[src/rtl/mem_arbiter.sv]
// rtl/mem_arbiter.sv - two-port arbiter for the shared single-port memory; optional MEM_ARB_FIXED_PRIO_EN selects fixed priority (port 0 wins)
module mem_arbiter #(
    parameter int ADDR_W  = 16,
    parameter int DATA_W  = 16,
    parameter int MEM_LAT = 1
) (
    input  logic              clk,
    input  logic              rst,
    input  logic              m0_req,
    input  logic              m0_we,
    input  logic [ADDR_W-1:0] m0_addr,
    input  logic [DATA_W-1:0] m0_wdata,
    output logic              m0_gnt,
    output logic              m0_rvalid,
    output logic [DATA_W-1:0] m0_rdata,
    input  logic              m1_req,
    input  logic              m1_we,
    input  logic [ADDR_W-1:0] m1_addr,
    input  logic [DATA_W-1:0] m1_wdata,
    output logic              m1_gnt,
    output logic              m1_rvalid,
    output logic [DATA_W-1:0] m1_rdata,
    output logic              mem_en,
    output logic              mem_we,
    output logic [ADDR_W-1:0] mem_addr,
    output logic [DATA_W-1:0] mem_wdata,
    input  logic [DATA_W-1:0] mem_rdata,
    output logic              busy
);

    typedef enum logic [1:0] {
        S_IDLE  = 2'd0,
        S_ISSUE = 2'd1,
        S_WAIT  = 2'd2
    } state_t;

    // Counter value on entering WAIT; zero means rvalid goes out on the first WAIT cycle.
    localparam logic [3:0] LP_CNT_INIT = 4'(MEM_LAT - 1);

    state_t              r_state, w_state_nxt;
    logic [3:0]          r_cnt, w_cnt_nxt;
    logic                r_last, w_last_nxt;
    logic                r_sel, w_sel_nxt;
    logic                r_we, w_we_nxt;
    logic [ADDR_W-1:0]   r_mem_addr, w_mem_addr_nxt;
    logic [DATA_W-1:0]   r_mem_wdata, w_mem_wdata_nxt;
    logic                r_mem_en, w_mem_en_nxt;
    logic                r_mem_we, w_mem_we_nxt;
    logic                r_gnt0, w_gnt0_nxt;
    logic                r_gnt1, w_gnt1_nxt;
    logic                r_rv0, w_rv0_nxt;
    logic                r_rv1, w_rv1_nxt;
    logic                r_busy, w_busy_nxt;
    logic                w_pick;

    // Winner of the IDLE sample: lone requester, else priority rule on a conflict.
    always_comb begin
        w_pick = 1'b0;
        if (m0_req && m1_req) begin
`ifdef MEM_ARB_FIXED_PRIO_EN
            w_pick = 1'b0;
`else
            w_pick = ~r_last;
`endif
        end else if (m1_req) begin
            w_pick = 1'b1;
        end
    end

    // Next-state and next-output logic; every output is registered from these values.
    always_comb begin
        w_state_nxt     = r_state;
        w_cnt_nxt       = r_cnt;
        w_last_nxt      = r_last;
        w_sel_nxt       = r_sel;
        w_we_nxt        = r_we;
        w_mem_addr_nxt  = r_mem_addr;
        w_mem_wdata_nxt = r_mem_wdata;
        w_mem_en_nxt    = 1'b0;
        w_mem_we_nxt    = 1'b0;
        w_gnt0_nxt      = 1'b0;
        w_gnt1_nxt      = 1'b0;
        w_rv0_nxt       = 1'b0;
        w_rv1_nxt       = 1'b0;
        case (r_state)
            S_IDLE: begin
                if (m0_req || m1_req) begin
                    w_state_nxt     = S_ISSUE;
                    w_sel_nxt       = w_pick;
                    w_last_nxt      = w_pick;
                    w_we_nxt        = w_pick ? m1_we : m0_we;
                    w_mem_addr_nxt  = w_pick ? m1_addr : m0_addr;
                    w_mem_wdata_nxt = w_pick ? m1_wdata : m0_wdata;
                    w_mem_en_nxt    = 1'b1;
                    w_mem_we_nxt    = w_pick ? m1_we : m0_we;
                    w_gnt0_nxt      = ~w_pick;
                    w_gnt1_nxt      = w_pick;
                end
            end
            S_ISSUE: begin
                if (r_we) begin
                    w_state_nxt = S_IDLE;
                end else begin
                    w_state_nxt = S_WAIT;
                    w_cnt_nxt   = LP_CNT_INIT;
                    if (LP_CNT_INIT == 4'd0) begin
                        w_rv0_nxt = ~r_sel;
                        w_rv1_nxt = r_sel;
                    end
                end
            end
            S_WAIT: begin
                if (r_cnt == 4'd0) begin
                    w_state_nxt = S_IDLE;
                end else begin
                    w_cnt_nxt = r_cnt - 4'd1;
                    if (r_cnt == 4'd1) begin
                        w_rv0_nxt = ~r_sel;
                        w_rv1_nxt = r_sel;
                    end
                end
            end
            default: begin
                w_state_nxt = S_IDLE;
            end
        endcase
        w_busy_nxt = (w_state_nxt != S_IDLE);
    end

    // State, latched request and registered outputs; reset drops any transaction in flight.
    always_ff @(posedge clk or negedge rst) begin
        if (!rst) begin
            r_state     <= S_IDLE;
            r_cnt       <= 4'd0;
            r_last      <= 1'b1;
            r_sel       <= 1'b0;
            r_we        <= 1'b0;
            r_mem_addr  <= '0;
            r_mem_wdata <= '0;
            r_mem_en    <= 1'b0;
            r_mem_we    <= 1'b0;
            r_gnt0      <= 1'b0;
            r_gnt1      <= 1'b0;
            r_rv0       <= 1'b0;
            r_rv1       <= 1'b0;
            r_busy      <= 1'b0;
        end else begin
            r_state     <= w_state_nxt;
            r_cnt       <= w_cnt_nxt;
            r_last      <= w_last_nxt;
            r_sel       <= w_sel_nxt;
            r_we        <= w_we_nxt;
            r_mem_addr  <= w_mem_addr_nxt;
            r_mem_wdata <= w_mem_wdata_nxt;
            r_mem_en    <= w_mem_en_nxt;
            r_mem_we    <= w_mem_we_nxt;
            r_gnt0      <= w_gnt0_nxt;
            r_gnt1      <= w_gnt1_nxt;
            r_rv0       <= w_rv0_nxt;
            r_rv1       <= w_rv1_nxt;
            r_busy      <= w_busy_nxt;
        end
    end

    assign m0_gnt    = r_gnt0;
    assign m1_gnt    = r_gnt1;
    assign m0_rvalid = r_rv0;
    assign m1_rvalid = r_rv1;
    assign m0_rdata  = mem_rdata;
    assign m1_rdata  = mem_rdata;
    assign mem_en    = r_mem_en;
    assign mem_we    = r_mem_we;
    assign mem_addr  = r_mem_addr;
    assign mem_wdata = r_mem_wdata;
    assign busy      = r_busy;

endmodule

[config.mk]
export PLATFORM = asap7
export DESIGN_NAME = mem_arbiter
export DESIGN_NICKNAME = d
export VERILOG_FILES = /design/src/rtl/mem_arbiter.sv
export SDC_FILE = /design/constraint.sdc
export NUM_CORES = 1
export LEC_CHECK = 0
export BUFFER_PORTS_ARGS = -buffer_cell BUFx2_ASAP7_75t_R
export CAP_MARGIN = 15
export CELL_PAD_IN_SITES_DETAIL_PLACEMENT = 1
export CELL_PAD_IN_SITES_GLOBAL_PLACEMENT = 2
export CORE_AREA = 3 3 14.6 14.8
export CORNER = BC
export CTS_CLUSTER_SIZE = 40
export DETAILED_ROUTE_END_ITERATION = 8
export DIE_AREA = 0 0 17.6 17.8
export GPL_ROUTABILITY_DRIVEN = 0
export PLACE_DENSITY = 0.82
export SLEW_MARGIN = 20
export SYNTH_ARGS = -nofsm -noshare
export SYNTH_HDL_FRONTEND = slang
export SYNTH_SLANG_ARGS = --single-unit
[constraint.sdc]
# times in ps, capacitances in fF
create_clock -name clk -period 230 [get_ports clk]
set_clock_uncertainty 15 [all_clocks]
set_input_delay 57.5 -clock clk [delete_from_list [all_inputs] [get_ports clk]]
set_output_delay 57.5 -clock clk [all_outputs]
set_load 5 [all_outputs]
=== Yosys cells after proc, flatten, opt, wreduce, memory -nomap -nowiden ===
Cells that the tools add are included.

* Input bits: 86
* Word-level logic and storage cells: 59
* Bits in registers: 48

* Add/subtract/negate cells: 1
* Muxes and demuxes: 28
* Reduce and logical (&&, ||, !) cells: 8
* Bitwise logic cells: 3
* Equal/unequal tests: 5

{| class="wikitable"
|+ Operators with widths
! cell !! count
|-
| 16-bit 2-to-1 mux || 2
|-
| 1-bit 2-to-1 mux || 17
|-
| 4-bit 2-to-1 mux || 2
|-
| 4-bit case mux with 2 select lines || 1
|-
| 2-bit 2-to-1 mux || 3
|-
| 2-bit case mux with 3 select lines || 1
|-
| 4-bit by 1-bit == test with 1-bit output (second input constant) || 1
|-
| 4-bit logical NOT || 1
|-
| 2-bit inequality test (second input constant) || 2
|-
| 1-bit case mux with 2 select lines || 2
|-
| 2-bit nonzero test || 2
|-
| 4-bit by 1-bit subtractor with 4-bit output (second input constant) || 1
|-
| 1-bit inverter || 3
|-
| 3-bit AND reduction || 1
|-
| 2-bit by 1-bit == test with 1-bit output (second input constant) || 1
|-
| 2-bit == test (second input constant) || 1
|-
| 2-bit logical NOT || 1
|-
| 2-bit AND reduction || 1
|-
| 1-bit logical AND || 1
|-
| 1-bit logical OR || 1
|}

=== Logic depth before layout (Yosys ltp) ===
Gate-level depths: netlist of the first run.

* Depth in word-level cells: 5
* Gate-level depth with buffers: 5
* Gate-level depth less buffers: 5

=== Least setup slack after synthesis of the first run ===
No wires, ideal clock.

* Path type: register to register
* Start: register r_state[1]
* End: register r_mem_addr[10] (netlist: mem_addr[10])
* Arrival: 149.2 ps
* Data required time: 200.3 ps
* Stages on the path, launching flop included: 6
* Path slack: 51.1 ps
* Clock period less this slack: 178.9 ps
* Cell sequence: DFFASRHQNx1 AND2x4 OAI21x1 INVx4 BUFx3 OA22x2

* Longest elaborated chain between the ends: 2

{| class="wikitable"
|+ Ends and longest elaborated chain
! what !! line !! text
|-
| start: declaration || 40 || <nowiki>state_t r_state, w_state_nxt;</nowiki>
|-
| start signal: assignment || 148 || <nowiki>r_state <= w_state_nxt;</nowiki>
|-
| 2-bit logical NOT || 85 || <nowiki>case (r_state)</nowiki>
|-
| 2-bit AND reduction (no source line) || n/a ||
|-
| end signal: assignment || 153 || <nowiki>r_mem_addr <= w_mem_addr_nxt;</nowiki>
|-
| end: declaration || 45 || <nowiki>logic [ADDR_W-1:0] r_mem_addr, w_mem_addr_nxt;</nowiki>
|}

No other way between the ends.
A chain may end at the register's enable or synchronous reset.

=== Final worst setup path of the first run ===
* Start: register r_state[1]
* End: register r_mem_addr[3] (netlist: mem_addr[3])

Same word-level chain as after synthesis.

==> flow_summary.toml, run 1 <==
[routing]
drc = 0
vias_per_cell = 5.83
ant_nets = 0
drt_iter0_markers = 78
drt-pass1-iter-count = 4
avgRoutedWirePerCell_microns = 2.31
via_count = 2744
routed_wl_microns = 1090

[setup_path]
start_kind = "flip-flop"
path_buf_inv = 1
cp_cell_sequence = "AND2x4 -> OAI21x1 -> INVx4 -> AND3x1 -> AO221x1"
cpMaxStageDelayCell = "DFFASRHQNx1"
worstPathMaxFanout = 36
cp.required_ps = 247
path_class = "reg2reg"
slowest_delay_ps = 56
critPathCaptureType = "flip-flop"
cp.arrival_ps = 222
path_delay_family = "flip-flops"

[floorplan]
dieArea_sq_um = 313
start_util = 0.282
die_h_microns = 17.8
ios = 157
die_w_microns = 17.6
rows = 42
coreArea_sq_um = 131

[layout]
nets = 472
nFillCells = 837
area_growth_pct = 28.3
drive_gt1_frac = 0.504
antenna_cells = 0

[yosys]
synth.largest_area_cell = "DFFASRHQNx1"
synthCells = 263
synth_area_sq_um = 36.9
ys_warn_count = 1
synthTopCellsByArea = "DFFASRHQNx1 (48%), OA22x2 (12%), AO21x1 (8.3%)"
ys_seq_area_frac = 0.483
synth_top_area_share = 0.483
avgSynthCellArea_sq_um = 0.140
ys_seq_elements = 47
synthDistinctLibCells = 26

[placement]
port_buffers = 108
dp_hpwl_microns = 880

[min_path]
hp-class = "in2async"

[clock_tree]
htreeDepth = 2
clock_latency_ps = 43
cts.clk_slew.worst_paths_ps = 20
root_buffer = "BUFx4"
cts.sinks = 47
post-cts-setup-buffers = 0
cts.hold.buffers_added = 0
cts-resized-gates = 0
cts_tree = "built"
clockBufferDepth = 2
cts_made_buffers = 5

[sta]
slew_violations = 0
slew_headroom = 0.687
hold_ws_ps = 6.18
max_freq_mhz = 4870
setup-tns-final_ps = 0
finalSetupViolCount = 0
period_needed_ps = 205
tightest_slew_ps = 100
finalCritPeriodShare = 0.893
rsz0062_at_grt = "false"
finalHoldViolations = 0

[global_route]
grt_overflow = 0
track_usage = 0.0415
grt_pass1_wl_microns = 1590
grt_pass1_vias = 2820
grt_start_max_net_pins = 37

[power_and_ir_drop]
peakVddDrop_mv = 7.18
leakagePower_uw = 0.0214
power_density_nw_per_um2 = 37700

[status]
status = "finished, final reports clean"

[run]
cap_violations = 0
cell usage after synthesis:
cell type / number
AO221x1: 1
NOR3x1: 2
OR3x1: 1
BUFx3: 2
DFFASRHQNx1: 47
AO222x2: 1
AND2x4: 2
OA22x2: 31
AOI21x1: 1
OA21x2: 1
AO32x1: 1
NAND2x1: 1
OR2x2: 1
OAI21x1: 3
INVx4: 1
NOR2x1: 4
AND2x2: 34
AO21x1: 35
INVx1: 43
AND3x1: 3
INVx2: 1
BUFx6f: 4
AND4x1: 2
TIEHIx1: 1
AOI211x1: 1
BUFx2: 39
stage by stage:
stage               setup slack [ps]  instances  utilization  power (uW)  instance area [sq um]
floorplan                       51.1        309            -        1410                   38.9
global placement                29.5        463        0.354        1600                   46.4
detailed placement              29.3        463        0.354        1610                   46.4
CTS                             24.5        471        0.361        1810                   47.4
global route                    20.4        471        0.361        1860                   47.4
finish                          24.6        471        0.361        1780                   47.4
power by group:
part	switching [uW]	leakage [uW]	total, uW	internal [uW]
logic	573	0.0151	1010	441
registers	52.0	0.00551	564	512
clock network	102	0.000810	206	103
total	728	0.0214	1780	1060
kinds of logic after synthesis:
kind of cell           share of synthesized area
DFF                                        0.483
buffers and inverters                      0.152
and+or+nand+nor                            0.126
AOI/OAI and AO/OA                          0.237
other                                    0.00118
registers in the layout (all words and copies together) (netlist names):
| name | count |
|---|---|
| r_last | 1 |
| m0_gnt | 1 |
| m0_rvalid | 1 |
| r_cnt | 4 |
| m1_gnt | 1 |
| mem_addr | 16 |
| mem_wdata | 16 |
| r_state | 1 |
| mem_we | 1 |
| busy | 1 |
| mem_en | 1 |
| m1_rvalid | 1 |
| r_sel | 1 |
| r_we | 1 |
path summary, 6_finish.rpt:
check                                      from                        end  slack, ps  cells past startpoint
max in group asynchronous                   rst  mem_wdata[15]$_DFFE_PN0P_        142                      2
max                        r_state[1]$_DFF_PN0_    mem_addr[3]$_DFFE_PN0P_         25                      5
max reg2reg                r_state[1]$_DFF_PN0_    mem_addr[3]$_DFFE_PN0P_         25                      5
min                                         rst   mem_wdata[9]$_DFFE_PN0P_          6                      1
min in group clk                          m1_we           mem_we$_DFF_PN0_         11                      2
min reg2reg                   r_sel$_DFFE_PN0P_        m1_rvalid$_DFF_PN0_         24                      1
cell usage in the layout (no fill, tap or decap), types with 2 or more instances in the layout:
cell and instances:
AO21x1 35, BUFx3 5, TIEHIx1 47, DFFASRHQNx1 47, AND4x1 2, NOR2x1 4
BUFx2 108, AND2x2 34, AND2x4 2, BUFx6f 2, INVx1 43, OA22x2 31
NOR3x1 2, AND3x1 3, BUFx4 5, OAI21x1 3
area by class of cell:
class                      count  area, sq um  share of cell area
clock buffer                   7        0.919              0.0194
inverter                      45         2.03              0.0428
tie                           47         2.06              0.0434
clock inverter                 1       0.0729             0.00154
multi-input combinational    125         13.4               0.283
tap                           84         2.45              0.0517
sequential                    47         17.8               0.376
timing repair buffer         115         8.60               0.182
metal layers:
layer  GRT usage  up-vias  routed length (microns)
M1             -     1020                        -
M2        0.0694     1433                      332
M3        0.0721      178                      437
M4        0.0341       99                      176
M5        0.0316       14                      139
M6      0.000780        0                        1
M7             0        -                        0
Power figures use the tool's default switching activity.
==> inputs of run 2 (changes only) <==
CORE_AREA = 3 3 12.9 16.9   (was 3 3 14.6 14.8)
DIE_AREA = 0 0 15.9 19.9   (was 0 0 17.6 17.8)
PLACE_DENSITY = 0.81   (was 0.82)
==> run 2 against run 1 <==
Compared with the run above: clock power decreased by 5%; core utilization decreased by 0.12 points; wire length decreased by 1.9%; worst hold slack got worse by 1.5 ps; sequential power about the same; highest routed layer is now M5.
==> flow_summary.toml, run 2 (synthesized netlist as in run 1, its figures left out) <==
[sta]
slew_violations = 0
slew_headroom = 0.688
tightest_slew_ps = 99.8
finalSetupViolCount = 0
rsz0062_at_grt = "false"
period_needed_ps = 203
finalCritPeriodShare = 0.883
max_freq_mhz = 4930
setup-tns-final_ps = 0
finalHoldViolations = 0

[power_and_ir_drop]
power_density_nw_per_um2 = 37200
leakagePower_uw = 0.0213
power.total_uw = 1780
peakVddDrop_mv = 6.52

[routing]
drc = 0
avgRoutedWirePerCell_microns = 2.19
wirelength_m2_microns = 345
wl_m4_microns = 164
m3_length_microns = 427
via_count = 2759
vias_per_cell = 5.65
drt-pass1-iter-count = 4
routed_wl_microns = 1070
drt_iter0_markers = 43
ant_nets = 0

[setup_path]
critPathCaptureType = "output port"
worstSetupStartpoint = "mem_en$_DFF_PN0_"
r2r-start = "r_state[1]$_DFF_PN0_"
worstPathMaxFanout = 4
start_kind = "flip-flop"
cp.required_ps = 158
cp.arrival_ps = 131
path_class = "reg2out"
worstRegToRegCells = 5
reg2reg_slack_ps = 30

[floorplan]
die_w_microns = 15.9
start_util = 0.278
coreArea_sq_um = 133
rows = 50
die_h_microns = 19.9
dieArea_sq_um = 316
ios = 157

[layout]
seqCellArea_sq_um = 17.8
layout_common_cells = "BUFx2 (109), DFFASRHQNx1 (47), TIEHIx1 (47)"
final_common_cell = "BUFx2"
nFillCells = 827
multi_input_area_sq_um = 13.4
area_growth_pct = 29.5
drive_gt1_frac = 0.505
antenna_cells = 0
nets = 473

[placement]
port_buffers = 108
dp_hpwl_microns = 880

[clock_tree]
clockBufferDepth = 2
htreeDepth = 2
cts.hold.buffers_added = 0
root_buffer = "BUFx4"
cts.clk_slew.worst_paths_ps = 20
cts.sinks = 47
post-cts-setup-buffers = 0
cts_made_buffers = 5
cts_tree = "built"
clock_latency_ps = 43
cts-resized-gates = 0

[status]
status = "finished, final reports clean"

[global_route]
grt_pass1_wl_microns = 1570
grt_pass1_vias = 2843
grt_start_max_net_pins = 33
track_usage = 0.0400
grt_overflow = 0

[min_path]
hp-class = "in2async"

[run]
cap_violations = 0
-- run 2: metal layers --
layer | part of all wire | GRT usage | up-vias
M1 | - | - | 1022
M2 | 0.32 | 0.0684 | 1454
M3 | 0.40 | 0.0708 | 179
M4 | 0.15 | 0.0322 | 104
M5 | 0.12 | 0.0282 | 0
M6 | 0 | 0 | 0
M7 | 0 | 0 | -
-- run 2: worst paths after layout --
path                                             to
min in group clk                   mem_we$_DFF_PN0_
setup reg to reg           mem_addr[10]$_DFFE_PN0P_
hold / removal              mem_addr[2]$_DFFE_PN0P_
setup / recovery                             mem_en
max in group asynchronous  mem_wdata[6]$_DFFE_PN0P_
hold reg to reg                 m1_rvalid$_DFF_PN0_
-- run 2: final cells by class --
cell class	instances	area share
Clock buffer	8	0.0195
Inverter	45	0.0424
Multi-Input combinational cell	125	0.281
Sequential cell	47	0.373
Tap cell	100	0.0610
Tie cell	47	0.0430
Timing Repair Buffer	116	0.181
-- run 2: worst max-delay path, stage by stage (launching register included) --
cell,delay [ps]
DFFASRHQNx1,49
INVx2,14
BUFx2,23
-- run 2: per-stage QoR --
stage | worst slack [ps] | cell area, sq um | instances | utilization | hold slack (ps)
6_report | 27.0 | 47.8 | 488 | 0.360 | 4.67
5_1_grt | 20.2 | 47.8 | 488 | 0.360 | 4.24
4_1_cts | 25.2 | 47.8 | 488 | 0.360 | 8.61
3_5_place_dp | 34.3 | 46.9 | 480 | 0.353 | 25.5
3_3_place_gp | 34.9 | 46.9 | 480 | 0.353 | 24.4
2_1_floorplan | 51.1 | 38.9 | 309 | - | 16.7
-- run 2: report_power, final --
group          total [uW]  switching (uW)  internal, uW  leakage, uW
combinational        1020             573           445       0.0151
clock                 195            98.5          96.9     0.000728
sequential            564            52.0           512      0.00551
==> inputs of run 3 (changes only) <==
CTS_BUF_LIST = BUFx8_ASAP7_75t_R BUFx16f_ASAP7_75t_R   (was not set)
==> run 3 against run 2 <==
Compared with the run above: register-to-register slack barely moved; highest routed layer unchanged; critical path type is now reg2reg; via count fell by 0.47%; fmax rose by 1.2%; combinational power barely moved; first-iteration DRC count fell by 19%.
==> flow_summary.toml, run 3 (synthesized netlist as in run 1, its figures left out) <==
[setup_path]
worstPathMaxFanout = 28
path_class = "reg2reg"
cp_cell_sequence = "AND2x4 -> OAI21x1 -> BUFx3 -> AO21x1 -> OA22x2"
slowest_delay_ps = 55
start_kind = "flip-flop"
cp.arrival_ps = 209
cpMaxStageDelayCell = "DFFASRHQNx1"
critPathCaptureType = "flip-flop"
reg2reg_slack_ps = 29
cp.required_ps = 239

[floorplan]
die_h_microns = 19.9
rows = 50
die_w_microns = 15.9
ios = 157
start_util = 0.278
dieArea_sq_um = 316
coreArea_sq_um = 133

[clock_tree]
cts_tree = "built"
post-cts-setup-buffers = 0
cts.hold.buffers_added = 0
htreeDepth = 2
cts_made_buffers = 5
clockBufferDepth = 2
cts.sinks = 47
root_buffer = "BUFx8"
cts.clk_slew.worst_paths_ps = 14
clock_latency_ps = 38
cts-resized-gates = 0

[layout]
layout.cells.non_filler = 488
area_growth_pct = 30.4
final_cell_area_sq_um = 48.1
layout_common_cells = "BUFx2 (108), DFFASRHQNx1 (47), TIEHIx1 (47)"
nets = 473
final_common_cell = "BUFx2"
antenna_cells = 0
drive_gt1_frac = 0.503

[status]
status = "finished, final reports clean"

[run]
cap_violations = 0

[sta]
hold_ws_ps = 12.4
max_freq_mhz = 4990
slew_headroom = 0.699
tightest_slew_ps = 96.2
period_needed_ps = 201
layout_setup_ws_ps = 29.5
setup-tns-final_ps = 0
finalHoldViolations = 0
rsz0062_at_grt = "false"
slew_violations = 0
finalCritPeriodShare = 0.872
finalSetupViolCount = 0

[placement]
dp_slack_ps = 34.3
dp_hpwl_microns = 880
placedInstanceArea_sq_um = 46.9
placed_cells = 480
port_buffers = 108

[global_route]
grt_pass1_wl_microns = 1570
m2_usage = 0.0685
track_usage = 0.0401
grt_overflow = 0
grt_start_max_net_pins = 33
busiest_layer = "M3"
grt_util_m3 = 0.0707
m4_usage = 0.0322
grt_pass1_vias = 2831

[routing]
drt_iter0_markers = 35
drc = 0
routed_wl_microns = 1070
ant_nets = 0
vias_per_cell = 5.63
via_count = 2746
drt-pass1-iter-count = 4
avgRoutedWirePerCell_microns = 2.18

[min_path]
hp-class = "in2async"

[power_and_ir_drop]
peakVddDrop_mv = 6.73
leakagePower_uw = 0.0217
power_density_nw_per_um2 = 37900
-- run 3: changes by cell type in the layout (fill, tap and decap cells not counted), sizes merged --
cell	delta
INV	+1
BUF	-1
-- run 3: metrics by stage --
stage | util | total power (uW)
global placement | 0.353 | 1610
CTS | 0.363 | 1850
global route | 0.363 | 1900
detailed placement | 0.353 | 1610
floorplan | - | 1410
finish | 0.363 | 1830
-- run 3: worst paths after layout --
kind                                             to  cells past startpoint                 start
setup / recovery           mem_wdata[0]$_DFFE_PN0P_                      5  r_state[1]$_DFF_PN0_
min in group clk                   mem_we$_DFF_PN0_                      2                 m1_we
max in group asynchronous  mem_wdata[6]$_DFFE_PN0P_                      2                   rst
hold / removal              mem_addr[2]$_DFFE_PN0P_                      1                   rst
hold reg to reg                 m1_rvalid$_DFF_PN0_                      1     r_sel$_DFFE_PN0P_
setup reg to reg           mem_wdata[0]$_DFFE_PN0P_                      5  r_state[1]$_DFF_PN0_
-- run 3: layout make-up --
type / count / area (sq um)
clock buffer: 7 / 1.22
clock inverter: 1 / 0.0437
fill: 822 / 84.5
inverter: 45 / 2.03
multi-input combinational: 125 / 13.4
sequential: 47 / 17.8
tap: 100 / 2.92
tie: 47 / 2.06
timing repair buffer: 116 / 8.63
-- run 3: per-layer routing --
layer	vias to the layer above	wire length (microns)
M6	0	0
M1	1022	-
M3	179	428
M7	-	0
M5	0	130
M4	102	162
M2	1443	345
-- run 3: worst max-delay path: cells and delay by family, from the launching register on --
| family | cells | cell delay (ps) |
|---|---|---|
| flip-flops | 1 | 55 |
| buffers and inverters | 1 | 30 |
| AND/OR/NAND/NOR | 1 | 24 |
| AO/OA/AOI/OAI | 3 | 46 |
-- run 3: report_power, final --
part / leakage [uW] / switching [uW] / internal, uW
clock network: 0.00108 / 102 / 139
logic: 0.0151 / 574 / 445
registers: 0.00551 / 52.1 / 515
total: 0.0217 / 728 / 1100
